`src/rtl/ram_fifo_ctrl.sv`:
```
// ram_fifo_ctrl: FIFO controller backed by a single-port synchronous RAM.
// One RAM operation per cycle. A prefetch read always wins over a push.
// A 2-entry output buffer hides the RAM's 1-cycle read latency from the consumer.
module ram_fifo_ctrl #(
    parameter int ADDR_BITS = 12,
    parameter int DATA_BITS = 16
) (
    input  logic                 clk_i,
    input  logic                 rst_ni,
    input  logic                 in_valid_i,
    output logic                 in_ready_o,
    input  logic [DATA_BITS-1:0] in_data_i,
    output logic                 out_valid_o,
    input  logic                 out_ready_i,
    output logic [DATA_BITS-1:0] out_data_o,
    output logic [ADDR_BITS+1:0] count_o,
    output logic                 ram_rden_o,
    output logic                 ram_wren_o,
    output logic [ADDR_BITS-1:0] ram_addr_o,
    output logic [DATA_BITS-1:0] ram_wdata_o,
    input  logic [DATA_BITS-1:0] ram_rdata_i
);
    localparam int DEPTH = 1 << ADDR_BITS;
    localparam logic [ADDR_BITS:0]   MEM_FULL = (ADDR_BITS+1)'(DEPTH);
    localparam logic [ADDR_BITS:0]   CNT_ONE  = (ADDR_BITS+1)'(1);
    localparam logic [ADDR_BITS-1:0] PTR_ONE  = ADDR_BITS'(1);

    logic [ADDR_BITS-1:0] wr_ptr_q, wr_ptr_d;
    logic [ADDR_BITS-1:0] rd_ptr_q, rd_ptr_d;
    logic [ADDR_BITS:0]   mem_cnt_q, mem_cnt_d;
    logic                 rd_pend_q;
    logic [DATA_BITS-1:0] ob0_q, ob0_d;
    logic [DATA_BITS-1:0] ob1_q, ob1_d;
    logic [1:0]           ob_cnt_q, ob_cnt_d;
    // Holds IN_READY low while reset is asserted and for the first cycle after release.
    logic                 en_q;

    logic [2:0] occ;
    logic       rd_issue;
    logic       push;
    logic       pop;

    // Arbitration and handshakes, from registered state plus the push/pop inputs.
    always_comb begin
        occ         = {1'b0, ob_cnt_q} + {2'b00, rd_pend_q};
        rd_issue    = (mem_cnt_q != '0) && (occ < 3'd2);
        in_ready_o  = en_q && !rd_issue && (mem_cnt_q != MEM_FULL);
        out_valid_o = (ob_cnt_q != 2'd0);
        out_data_o  = ob0_q;
        push        = in_valid_i && in_ready_o;
        pop         = out_valid_o && out_ready_i;
        ram_rden_o  = rd_issue;
        ram_wren_o  = push;
        ram_addr_o  = rd_issue ? rd_ptr_q : wr_ptr_q;
        ram_wdata_o = in_data_i;
        count_o     = {1'b0, mem_cnt_q}
                    + {{(ADDR_BITS+1){1'b0}}, rd_pend_q}
                    + {{ADDR_BITS{1'b0}}, ob_cnt_q};
    end

    // Next-state for pointers, RAM occupancy and the output buffer.
    always_comb begin
        wr_ptr_d  = wr_ptr_q;
        rd_ptr_d  = rd_ptr_q;
        mem_cnt_d = mem_cnt_q;
        ob0_d     = ob0_q;
        ob1_d     = ob1_q;
        ob_cnt_d  = ob_cnt_q;

        if (push) begin
            wr_ptr_d  = wr_ptr_q + PTR_ONE;
            mem_cnt_d = mem_cnt_q + CNT_ONE;
        end else if (rd_issue) begin
            rd_ptr_d  = rd_ptr_q + PTR_ONE;
            mem_cnt_d = mem_cnt_q - CNT_ONE;
        end

        // Pop frees the head before the returning read word is appended.
        if (pop) begin
            ob0_d    = ob1_q;
            ob_cnt_d = ob_cnt_q - 2'd1;
        end
        if (rd_pend_q) begin
            if (ob_cnt_d == 2'd0) ob0_d = ram_rdata_i;
            else                  ob1_d = ram_rdata_i;
            ob_cnt_d = ob_cnt_d + 2'd1;
        end
    end

    // State registers; reset drops any read in flight so stale RAM data is never captured.
    always_ff @(posedge clk_i or negedge rst_ni) begin
        if (!rst_ni) begin
            wr_ptr_q  <= '0;
            rd_ptr_q  <= '0;
            mem_cnt_q <= '0;
            rd_pend_q <= 1'b0;
            ob0_q     <= '0;
            ob1_q     <= '0;
            ob_cnt_q  <= 2'd0;
            en_q      <= 1'b0;
        end else begin
            wr_ptr_q  <= wr_ptr_d;
            rd_ptr_q  <= rd_ptr_d;
            mem_cnt_q <= mem_cnt_d;
            rd_pend_q <= rd_issue;
            ob0_q     <= ob0_d;
            ob1_q     <= ob1_d;
            ob_cnt_q  <= ob_cnt_d;
            en_q      <= 1'b1;
        end
    end
endmodule

```
`config.mk`:
```
export PLATFORM = asap7
export DESIGN_NAME = ram_fifo_ctrl
export DESIGN_NICKNAME = d
export VERILOG_FILES = /design/src/rtl/ram_fifo_ctrl.sv
export SDC_FILE = /design/constraint.sdc
export NUM_CORES = 1
export LEC_CHECK = 0
export CORE_UTILIZATION = 68
export CORNER = BC
export CTS_BUF_LIST = BUFx8_ASAP7_75t_R
export DETAILED_ROUTE_END_ITERATION = 7
export DONT_BUFFER_PORTS = 1
export PLACE_DENSITY = 0.87
export SLEW_MARGIN = 0
export SYNTH_ARGS = -nofsm -noshare
export SYNTH_HDL_FRONTEND = slang
export SYNTH_SLANG_ARGS = --single-unit
```
`constraint.sdc`:
```
# times in ps, capacitances in fF
create_clock -name clk_i -period 835 [get_ports clk_i]
set_input_delay 167 -clock clk_i [delete_from_list [all_inputs] [get_ports clk_i]]
set_output_delay 167 -clock clk_i [all_outputs]
set_load 10 [all_outputs]
```
==> impl_metrics.csv, run 1 <==
group,metric,value,unit
status,result_of_the_run,"finished, final reports clean",
pwr,vdd_ir_drop_max,0.00401,V
placed_design,hpwlAfterDp,735,um
setup_path,cp_data_required_time,668,ps
setup_path,timing.critical_path.cells,"INVx1 -> FAx1 -> INVx1 -> FAx1 -> OR5x1 -> OR2x2 -> OR3x1 -> OR2x2 -> OR3x1 -> XOR2x2",
global_route,grt_pass1_wl,1750,um
timing,final.setup_skew,2.37,ps
pwr,internal_power,470,uW
global_route,grt_start_max_net_pins,74,
logic_synthesis,area_of_the_mapped_netlist,62.1,um2
pwr,share_seq_of_total_power,31.7,%
clock_network,cts.repair_timing.setup_buffer_count,0,
clock_network,cts.hold.buffers_added,0,
timing,timing.final.crit_share,64.5,%
timing,max_clock_freq,1860,MHz
logic_synthesis,yosys.cell_types.count,33,
global_route,globalRouteOverflowTotal,0,
route,drc,0,
setup_path,r2r_start,"mem_cnt_q[2]",
timing,totalNegativeSetupSlack,0,ps
route,antenna_violating_nets_post_route,0,
floorplan,row_count,35,
timing,slew_headroom,39.8,%
route,detail_route.first_pass.iterations,3,
timing,report.final.setup_viol,0,
clock_network,tritoncts,"done",
min_path,worst_hold_startpoint,"ob1_q[15]",
floorplan,starting_utilization_of_the_core_area,69.2,%
setup_path,critical_path.slowest_cell,"DFFASRHQNx1",
floorplan,die-height,11.6,um
final_layout,n_antenna_cell,0,
timing,hold_viol,0,
placed_design,gp_congestion,0.530,
final_layout,num-nets-final,496,
pwr,switching_power,512,uW
setup_path,critical_path.max_fanout,5,
pwr,combinationalPowerShare,57.5,%
setup_path,r2r_cells,10,
final_layout,n_fill_cell,452,
setup_path,worst_setup_path_start_kind,"flip-flop",
logic_synthesis,yosysWarnings,1,
min_path,whs_endpoint,"ob1_q[15]",
clock_network,tritoncts.num_buffers,9,
route,drt-initial-drc-count,130,
pwr,clockPowerShare,10.8,%
setup_path,flop_to_flop_setup_slack,423,ps
setup_path,reg_to_reg_end,"mem_cnt_q[12]",
route,routed_wire_length_per_instance,1.97,um
logic_synthesis,synth-seq-cells,73,
pwr,static-leakage-power,0.0320,uW
min_path,hold_path_class,"flip-flop to flip-flop",
pwr,cellPowerDensity,14800,nW/um2
logic_synthesis,netlist_instances,414,
clock_network,cts_buffer_depth,2,
pwr,p_total,982,uW
final_layout,synthToLayoutAreaGrowth,7.07,%
timing,finalCriticalPeriod,538,ps
clock_network,clock-sinks,73,
floorplan,placeableCoreArea,89.8,um2
setup_path,crit_type,"flip-flop to output pin",
route,finalWirelength,1050,um
clock_network,clk_pin_slew_worst_paths,12,ps
logic_synthesis,avgSynthCellArea,0.150,um2
placed_design,portBuffers,0,
clock_network,cts-htree-levels,3,
pwr,sw_frac_of_total,52.1,%
setup_path,critical-path-max-stage-delay,54,ps
setup_path,setup.worst_path.end_class,"output pin",
floorplan,die_ar,134,um2
route,num_vias,3914,
final_layout,post_route_cells_drive_above_1_share,22.7,%
timing,tightest_slew,193,ps
final_layout,most_common_cell_after_layout_fill_and_taps_aside,"TIEHIx1",
floorplan,top_level_ports,98,
timing,final_max_slew_viol_count,0,
run,drv.max_cap_violation_count,0,
clock_network,clk_root_buffer_cell,"BUFx8",
setup_path,timing.critical_path.arrival,371,ps
logic_synthesis,sequential_fraction_of_the_synthesis_area,44.6,%
clock_network,cts_repair_resize_count,0,
final_layout,highest_count_cells_in_the_layout_ignoring_fill_and_taps,"74 x TIEHIx1, 73 x DFFASRHQNx1, 37 x AO21x1",
global_route,grt.total_usage,9.72,%
min_path,hold_path_depth,2,
global_route,grt_pass1_vias,3542,
timing,setup_repair_after_global_routing_missed_its_margin,"false",
clock_network,clk_latency,40,ps
floorplan,die-width,11.6,um
route,viasPerCell,7.36,
-- critical path: cells and delay by family, from the launching register on --
kind | cells | cell delay, ps
xor gates and xnor gates | 1 | 41
adders and majority gates | 2 | 50
buffers and inverters | 2 | 41
DFF | 1 | 54
and+or+nand+nor | 5 | 142
-- per-layer routing --
layer	wire, um	global-route usage [%]	vias to the layer above	share of wire, %
M1	-	-	1400	-
M2	346	21.7	2160	33
M3	512	18.7	281	49
M4	136	3.89	67	13
M5	53	3.79	6	5.0
M6	0	0.141	0	0
M7	0	0	-	0
-- area by class of cell --
class / count / area [um2] / area share (%)
multi-input combinational: 268 / 29.8 / 44.9
clock inverter: 7 / 0.758 / 1.14
tie: 74 / 3.24 / 4.87
sequential: 73 / 27.7 / 41.6
clock buffer: 9 / 1.57 / 2.37
tap: 70 / 2.04 / 3.07
inverter: 31 / 1.39 / 2.08
-- Yosys cell counts, drive strengths merged --
library cell | count | area share, %
AO32 | 4 | 0.75
TIEHI | 1 | 0.070
NAND2 | 10 | 1.4
NAND3 | 2 | 0.52
XNOR2 | 12 | 3.1
OR2 | 7 | 0.99
FA | 3 | 0.99
INV | 31 | 2.2
OA211 | 1 | 0.19
AO22 | 3 | 0.66
DFFASRHQN | 73 | 45
AND5 | 1 | 0.19
AND3 | 21 | 3.0
OR3 | 19 | 2.7
AND2 | 28 | 3.9
OR4 | 7 | 1.2
BUF | 41 | 5.1
NOR3 | 1 | 0.26
AOI21 | 12 | 2.3
AOI211 | 16 | 4.5
AO21 | 37 | 5.2
OAI21 | 12 | 2.3
XOR2 | 26 | 6.7
OR5 | 7 | 1.3
NOR2 | 20 | 2.8
OA21 | 10 | 1.6
AND4 | 9 | 1.5
-- flip-flops by register name, indices dropped and copies added (netlist names) --
signal and cells:
en_q 1, rd_ptr_q 12, wr_ptr_q 12, out_data_o 16, mem_cnt_q 13, ob1_q 16, ob_cnt_q 2, rd_pend_q 1
-- worst max path at each step --
stage | from | end | slack [ps] | cells past startpoint
finish | rd_pend_q | count_o[12] | 297 | 10
detailed placement | rd_pend_q | count_o[12] | 341 | 10
floorplan | rd_pend_q | count_o[12] | 359 | 10
CTS | rd_pend_q | count_o[12] | 297 | 10
global route | rd_pend_q | count_o[12] | 284 | 10
global placement | rd_pend_q | count_o[12] | 348 | 10
-- power groups by stage --
stage / Clock (uW) / Combinational [uW] / Sequential [uW]
final: 106 / 565 / 311
after global routing: 110 / 583 / 317
after CTS: 106 / 566 / 311
after detailed placement: 0 / 564 / 313
after global placement: 0 / 561 / 311
after floorplan: 0 / 581 / 283
-- cells by family (layout without fill, tap and decap cells) --
group / count (synthesis) / after routing / synth area share (%)
AO/OA/AOI/OAI: 95 / 95 / 17.5
XOR/XNOR: 38 / 38 / 9.81
adder cells (fa/ha/maj): 3 / 3 / 0.986
buffers and inverters: 72 / 47 / 7.35
flip-flops: 73 / 73 / 44.6
other: 1 / 74 / 0.0704
AND/OR/NAND/NOR: 132 / 132 / 19.8
-- stage by stage --
step / util, % / cells / hold WS (ps) / area, um2 / setup slack, ps
6_report: 74.0 / 532 / 51.3 / 66.5 / 297
3_5_place_dp: 71.4 / 516 / 50.7 / 64.2 / 341
4_1_cts: 74.0 / 532 / 51.5 / 66.5 / 297
2_1_floorplan: - / 487 / 49.0 / 65.3 / 359
5_1_grt: 74.0 / 532 / 52.3 / 66.5 / 284
3_3_place_gp: 71.4 / 516 / 50.3 / 64.2 / 348
Power figures use the tool's default switching activity.
==> run 2, diff against run 1 <==
--- a/config.mk
+++ b/config.mk
@@ -5,12 +5,13 @@
 export SDC_FILE = /design/constraint.sdc
 export NUM_CORES = 1
 export LEC_CHECK = 0
-export CORE_UTILIZATION = 68
+export ABC_AREA = 1
+export CORE_UTILIZATION = 65
 export CORNER = BC
 export CTS_BUF_LIST = BUFx8_ASAP7_75t_R
 export DETAILED_ROUTE_END_ITERATION = 7
 export DONT_BUFFER_PORTS = 1
-export PLACE_DENSITY = 0.87
+export PLACE_DENSITY = 0.84
 export SLEW_MARGIN = 0
 export SYNTH_ARGS = -nofsm -noshare
 export SYNTH_HDL_FRONTEND = slang
==> constraint.sdc (replaced) <==
# times in ps, capacitances in fF
create_clock -name clk_i -period 550 [get_ports clk_i]
set_input_delay 110 -clock clk_i [delete_from_list [all_inputs] [get_ports clk_i]]
set_output_delay 110 -clock clk_i [all_outputs]
set_load 10 [all_outputs]
==> run 2 against run 1 <==
First-iteration DRC count is 19% lower; sequential cell count unchanged; critical path depth increased by 3.
==> impl_metrics.csv, run 2 <==
group,metric,value,unit
status,result_of_the_run,"finished, final reports clean",
min_path,hold_path_class,"flip-flop to flip-flop",
global_route,grt_pass1_wl,1930,um
setup_path,crit_type,"flip-flop to output pin",
final_layout,synthToLayoutAreaGrowth,6.16,%
route,route.layer.m2.wl,400,um
clock_network,cts-htree-levels,3,
route,antenna_violating_nets_post_route,0,
logic_synthesis,synth_top_cells_by_area,"DFFASRHQNx1 39%, XOR2x2 10%, NAND2x1 5.7%, INVx1 5.5%, NOR2x1 4.8%",
logic_synthesis,post-synth-top-count-cell,"INVx1",
pwr,cellPowerDensity,22000,nW/um2
route,viasPerCell,6.58,
logic_synthesis,synth_async_sr_flop_share,100,%
clock_network,clock-sinks,73,
final_layout,n_antenna_cell,0,
global_route,globalRouteOverflowTotal,0,
route,detailroute.wirelength.m3,566,um
clock_network,clk_root_buffer_cell,"BUFx8",
logic_synthesis,yosys.cell_types.count,37,
timing,max_clock_freq,2170,MHz
timing,final_max_slew_viol_count,0,
logic_synthesis,netlist_instances,517,
clock_network,clk_pin_slew_worst_paths,13,ps
route,num_vias,4251,
global_route,grt_pass1_vias,4146,
placed_design,gp_congestion,0.571,
placed_design,hpwlAfterDp,871,um
route,routed_wire_length_per_instance,1.78,um
clock_network,cts.repair_timing.setup_buffer_count,0,
pwr,vdd_ir_drop_max,0.00946,V
placed_design,pre_cts_slack,134,ps
floorplan,die-height,12.5,um
floorplan,starting_utilization_of_the_core_area,66.4,%
setup_path,timing.critical_path.arrival,351,ps
timing,final.setup_skew,2.64,ps
logic_synthesis,fraction_of_the_mapped_netlist_area_in_compound_gates,15.3,%
timing,totalNegativeSetupSlack,0,ps
logic_synthesis,synth-xor-area-share,12.6,%
logic_synthesis,yosys.area.top_type,"DFFASRHQNx1",
logic_synthesis,avgSynthCellArea,0.137,um2
timing,setup_repair_after_global_routing_missed_its_margin,"false",
final_layout,highest_count_cells_in_the_layout_ignoring_fill_and_taps,"90 x INVx1, 74 x TIEHIx1, 73 x DFFASRHQNx1",
route,detail_route.first_pass.iterations,4,
route,drt-initial-drc-count,105,
final_layout,utilization,70.5,%
timing,finalCriticalPeriod,461,ps
route,drc,0,
clock_network,tritoncts.num_buffers,9,
timing,tightest_slew,214,ps
setup_path,cp_data_required_time,440,ps
route,finalWirelength,1150,um
timing,report.final.setup_viol,0,
logic_synthesis,post-synth-top-area-fraction,39.0,%
clock_network,cts_repair_resize_count,0,
final_layout,post_route_cells_drive_above_1_share,22.6,%
timing,slew_headroom,33.0,%
logic_synthesis,synth-simple-area-share,21.5,%
global_route,grt_start_max_net_pins,74,
final_layout,n_fill_cell,537,
timing,final.setup.worst_slack,89.3,ps
floorplan,row_count,38,
placed_design,portBuffers,0,
logic_synthesis,largest_family_of_logic_cells_by_synthesized_area,"simple AND/OR/NAND/NOR gates",
pwr,static-leakage-power,0.0379,uW
final_layout,most_common_cell_after_layout_fill_and_taps_aside,"INVx1",
logic_synthesis,sequential_fraction_of_the_synthesis_area,39.0,%
setup_path,worst_setup_path_start_kind,"flip-flop",
floorplan,placeableCoreArea,107,um2
final_layout,num-nets-final,604,
floorplan,top_level_ports,98,
clock_network,cts_buffer_depth,2,
logic_synthesis,area_of_the_mapped_netlist,71.0,um2
timing,hold_viol,0,
clock_network,cts.hold.buffers_added,0,
clock_network,tritoncts,"done",
timing,timing.final.crit_share,83.8,%
floorplan,die-width,12.5,um
run,drv.max_cap_violation_count,0,
logic_synthesis,yosysWarnings,1,
logic_synthesis,synth_common_cells,"89 x INVx1, 73 x DFFASRHQNx1, 46 x NAND2x1, 46 x XOR2x2, 39 x NOR2x1",
logic_synthesis,synth-seq-cells,73,
global_route,grt.total_usage,9.60,%
clock_network,clk_latency,41,ps
logic_synthesis,synth-adder-area-share,0.862,%
logic_synthesis,synth_ff_type,"DFFASRHQNx1",
floorplan,die_ar,155,um2
route,route.m4.wl,141,um
setup_path,critical_path.max_fanout,4,
setup_path,setup.worst_path.end_class,"output pin",
run 2: cell types whose count changed after synthesis, moves of 18 or more:
cell	before	now
INVx1	29	89
NAND2x1	10	46
NOR2x1	20	39
OR3x1	19	1
XOR2x2	26	46
run 2: layout make-up:
class | instances | area (um2) | area share [%]
clock inverters | 5 | 0.365 | 0.484
tie cells | 74 | 3.24 | 4.29
multi-input cells | 313 | 35.7 | 47.4
well taps | 76 | 2.22 | 2.94
inverters | 93 | 4.16 | 5.51
clock buffers | 11 | 1.92 | 2.55
repair buffers | 1 | 0.0875 | 0.116
flip-flops and latches | 73 | 27.7 | 36.7
run 2: path summary, 6_finish.rpt:
check,endpoint,slack (ps),depth (start not counted),from
max,count_o[12],89,13,mem_cnt_q[0]
min,wr_ptr_q[1],46,1,wr_ptr_q[1]
max reg2reg,wr_ptr_q[8],144,13,mem_cnt_q[5]
min reg2reg,wr_ptr_q[1],46,1,wr_ptr_q[1]
max in group asynchronous,rd_ptr_q[9],471,0,rst_ni
min in group asynchronous,out_data_o[1],51,0,rst_ni
run 2: stage by stage:
| step | hold WS, ps | instances | instance area, um2 | power, uW |
|---|---|---|---|---|
| 3_3_place_gp | 44.4 | 630 | 73.1 | 1480 |
| 3_5_place_dp | 44.6 | 630 | 73.1 | 1490 |
| 5_1_grt | 45.9 | 646 | 75.4 | 1710 |
| 4_1_cts | 45.5 | 646 | 75.4 | 1660 |
| 2_1_floorplan | 42.5 | 590 | 74.2 | 1460 |
| 6_report | 45.8 | 646 | 75.4 | 1660 |
run 2: cell families after synthesis:
group / after synthesis
simple gates: 157
buf+inv: 130
compound gates: 98
flops: 73
xor+xnor: 55
fa+ha+maj: 3
other cells: 1
run 2: layer usage:
layer  vias to the layer above  GRT usage (%)  part of all wire [%]
M1                        1605              -                     -
M2                        2332           21.3                    35
M3                         249           19.6                    49
M4                          51           3.34                    12
M5                          14           2.61                   3.1
M6                           0          0.373                  0.17
M7                           -              0                     0
run 2: where the power goes:
| part | switching [uW] | total [uW] | internal (uW) |
|---|---|---|---|
| clock network | 77.1 | 172 | 94.5 |
| logic | 690 | 1070 | 384 |
| registers | 83.8 | 409 | 325 |
| total | 851 | 1660 | 804 |
run 2: critical path, cell delays in order, from the launching register on:
cell and delay [ps]:
DFFASRHQNx1 45, INVx1 27, FAx1 18, INVx1 13, FAx1 21, NOR2x1 15
AND2x2 19, NAND2x1 10, NOR2x1 14, AND3x1 30, AND3x1 30, NAND2x1 13
NOR2x1 12, XOR2x2 40
==> run 3, diff against run 2 <==
--- a/config.mk
+++ b/config.mk
@@ -6,12 +6,12 @@
 export NUM_CORES = 1
 export LEC_CHECK = 0
 export ABC_AREA = 1
-export CORE_UTILIZATION = 65
+export CORE_UTILIZATION = 59
 export CORNER = BC
 export CTS_BUF_LIST = BUFx8_ASAP7_75t_R
 export DETAILED_ROUTE_END_ITERATION = 7
 export DONT_BUFFER_PORTS = 1
-export PLACE_DENSITY = 0.84
+export PLACE_DENSITY = 0.8
 export SLEW_MARGIN = 0
 export SYNTH_ARGS = -nofsm -noshare
 export SYNTH_HDL_FRONTEND = slang
==> constraint.sdc (replaced) <==
# times in ps, capacitances in fF
create_clock -name clk_i -period 420 [get_ports clk_i]
set_input_delay 84 -clock clk_i [delete_from_list [all_inputs] [get_ports clk_i]]
set_output_delay 84 -clock clk_i [all_outputs]
set_load 10 [all_outputs]
==> run 3 against run 2 <==
Via count rose by 4.6%; total power rose by 33%; routed wire length rose by 4.8%; first-iteration DRC count rose by 9.5%; register-to-register slack got worse by 95 ps; cell area rose by 2.5%; sequential share of layout area fell by 0.88 points; cell count rose by 3.4%; count of clock-buffer cells in the layout fell by 2; global-route usage fell by 0.89 points; utilization fell by 4.9 points; critical endpoint unchanged.
==> impl_metrics.csv, run 3 (synthesized netlist as in run 2, its figures left out) <==
group,metric,value,unit
status,result_of_the_run,"finished, final reports clean",
timing,totalNegativeSetupSlack,0,ps
clock_network,clk_latency,41,ps
global_route,grt_start_max_net_pins,74,
final_layout,design_area,77.2,um2
floorplan,starting_utilization_of_the_core_area,60.3,%
placed_design,gp_congestion,0.558,
clock_network,clk_root_buffer_cell,"BUFx8",
placed_design,post-place-cells,639,
route,viasPerCell,6.66,
route,antenna_violating_nets_post_route,0,
timing,tightest_slew,129,ps
placed_design,portBuffers,0,
final_layout,post_route_cells_drive_above_1_share,26.2,%
final_layout,num-nets-final,622,
pwr,static-leakage-power,0.0395,uW
clock_network,cts-htree-levels,3,
timing,report.final.setup_viol,0,
setup_path,setup.worst_path.end_class,"output pin",
route,detail_route.first_pass.iterations,3,
pwr,vdd_ir_drop_max,0.0125,V
global_route,grt_pass1_wl,1910,um
floorplan,die-height,13.0,um
route,routed_wire_length_per_instance,1.80,um
route,detailroute.wirelength.m3,590,um
floorplan,die-width,13.0,um
clock_network,tritoncts.num_buffers,9,
final_layout,finalNonFillerCells,668,
floorplan,placeableCoreArea,118,um2
placed_design,hpwlAfterDp,883,um
setup_path,critical_path.slowest_cell,"DFFASRHQNx1",
global_route,grt_pass1_vias,3958,
timing,final_max_slew_viol_count,0,
placed_design,pre_cts_slack,31.9,ps
setup_path,worst_setup_path_start_kind,"flip-flop",
timing,slew_headroom,59.7,%
route,finalWirelength,1200,um
setup_path,cell_type_with_the_highest_occurrence_count_on_the_critical_path,"NOR2x1",
clock_network,clock-sinks,73,
clock_network,tritoncts,"done",
setup_path,r2r_cells,13,
placed_design,place_area,73.7,um2
global_route,grt.total_usage,8.71,%
setup_path,cp_data_required_time,336,ps
timing,final.setup.worst_slack,10.8,ps
route,route.layer.m2.wl,433,um
clock_network,clk_pin_slew_worst_paths,13,ps
setup_path,critical_path.max_fanout,3,
clock_network,cts.hold.buffers_added,0,
timing,max_clock_freq,2440,MHz
setup_path,crit_type,"flip-flop to output pin",
final_layout,most_common_cell_after_layout_fill_and_taps_aside,"INVx1",
route,route.m4.wl,135,um
floorplan,row_count,40,
route,drt-initial-drc-count,115,
timing,final.setup_skew,2.76,ps
setup_path,critical-path-max-stage-delay,46,ps
min_path,hold_path_class,"primary input to asynchronous set/reset pin",
timing,timing.final.crit_share,97.4,%
run,drv.max_cap_violation_count,0,
global_route,globalRouteOverflowTotal,0,
clock_network,cts_buffer_depth,2,
floorplan,top_level_ports,98,
route,num_vias,4448,
timing,hold_viol,0,
pwr,cellPowerDensity,28500,nW/um2
final_layout,highest_count_cells_in_the_layout_ignoring_fill_and_taps,"87 x INVx1, 74 x TIEHIx1, 73 x DFFASRHQNx1",
setup_path,timing.critical_path.arrival,325,ps
timing,finalCriticalPeriod,409,ps
setup_path,timing.critical_path.cells,"INVx2 -> FAx1 -> INVx1 -> FAx1 -> NOR2x1 -> AND2x2 -> NAND2x2 -> NOR2x1 -> AND3x4 -> AND3x2 -> NAND2x2 -> NOR2x1 -> XOR2x2",
route,drc,0,
final_layout,n_antenna_cell,0,
final_layout,utilization,65.6,%
final_layout,synthToLayoutAreaGrowth,8.77,%
floorplan,die_ar,168,um2
-- run 3: where the power goes --
group          internal, uW  switching (uW)
Clock                   106             106
Sequential              426             108
Combinational           532             922
Total                  1060            1140
-- run 3: final cells by class --
class	count	area [um2]
fillers	620	40.6
multi-input cells	313	36.0
flip-flops and latches	73	27.7
inverters	93	4.18
tie cells	74	3.24
well taps	80	2.33
repair buffers	19	1.72
clock buffers	9	1.57
clock inverters	7	0.539
-- run 3: layer usage --
metal | up-vias | share of wire, % | GRT usage (%)
M3 | 260 | 49 | 17.0
M7 | - | 0 | 0
M1 | 1640 | - | -
M5 | 4 | 3.5 | 2.50
M2 | 2480 | 36 | 20.1
M6 | 0 | 0 | 0.0375
M4 | 64 | 11 | 3.45
-- run 3: worst paths after layout --
check	to	slack [ps]	startpoint
worst max-delay path	count_o[12]	11	rd_pend_q
worst min-delay path	out_data_o[7]	27	rst_ni
worst max register to register	wr_ptr_q[8]	49	mem_cnt_q[5]
worst min register to register	wr_ptr_q[1]	46	wr_ptr_q[1]
max in group asynchronous	rd_ptr_q[9]	360	rst_ni
min in group clk_i	out_data_o[1]	46	ram_rdata_i[1]
-- run 3: metrics by stage --
stage / total power [uW] / hold slack [ps]
final: 2200 / 26.7
after CTS: 2180 / 24.9
after global routing: 2270 / 24.1
after global placement: 1940 / 44.5
after detailed placement: 1950 / 45.2
after floorplan: 1910 / 42.5
-- run 3: timing repair --
item	in CTS	in global routing
endpoints found under the setup margin	3	3
gates resized for setup	3	4
setup buffers	4	9
pin swaps	2	3
-- run 3: critical path, delay by kind of cell, from the launching register on --
kind | cells | cell delay, ps
AND/OR/NAND/NOR | 8 | 129
flip-flops | 1 | 46
adder cells (fa/ha/maj) | 2 | 41
buffers and inverters | 2 | 25
XOR/XNOR | 1 | 41
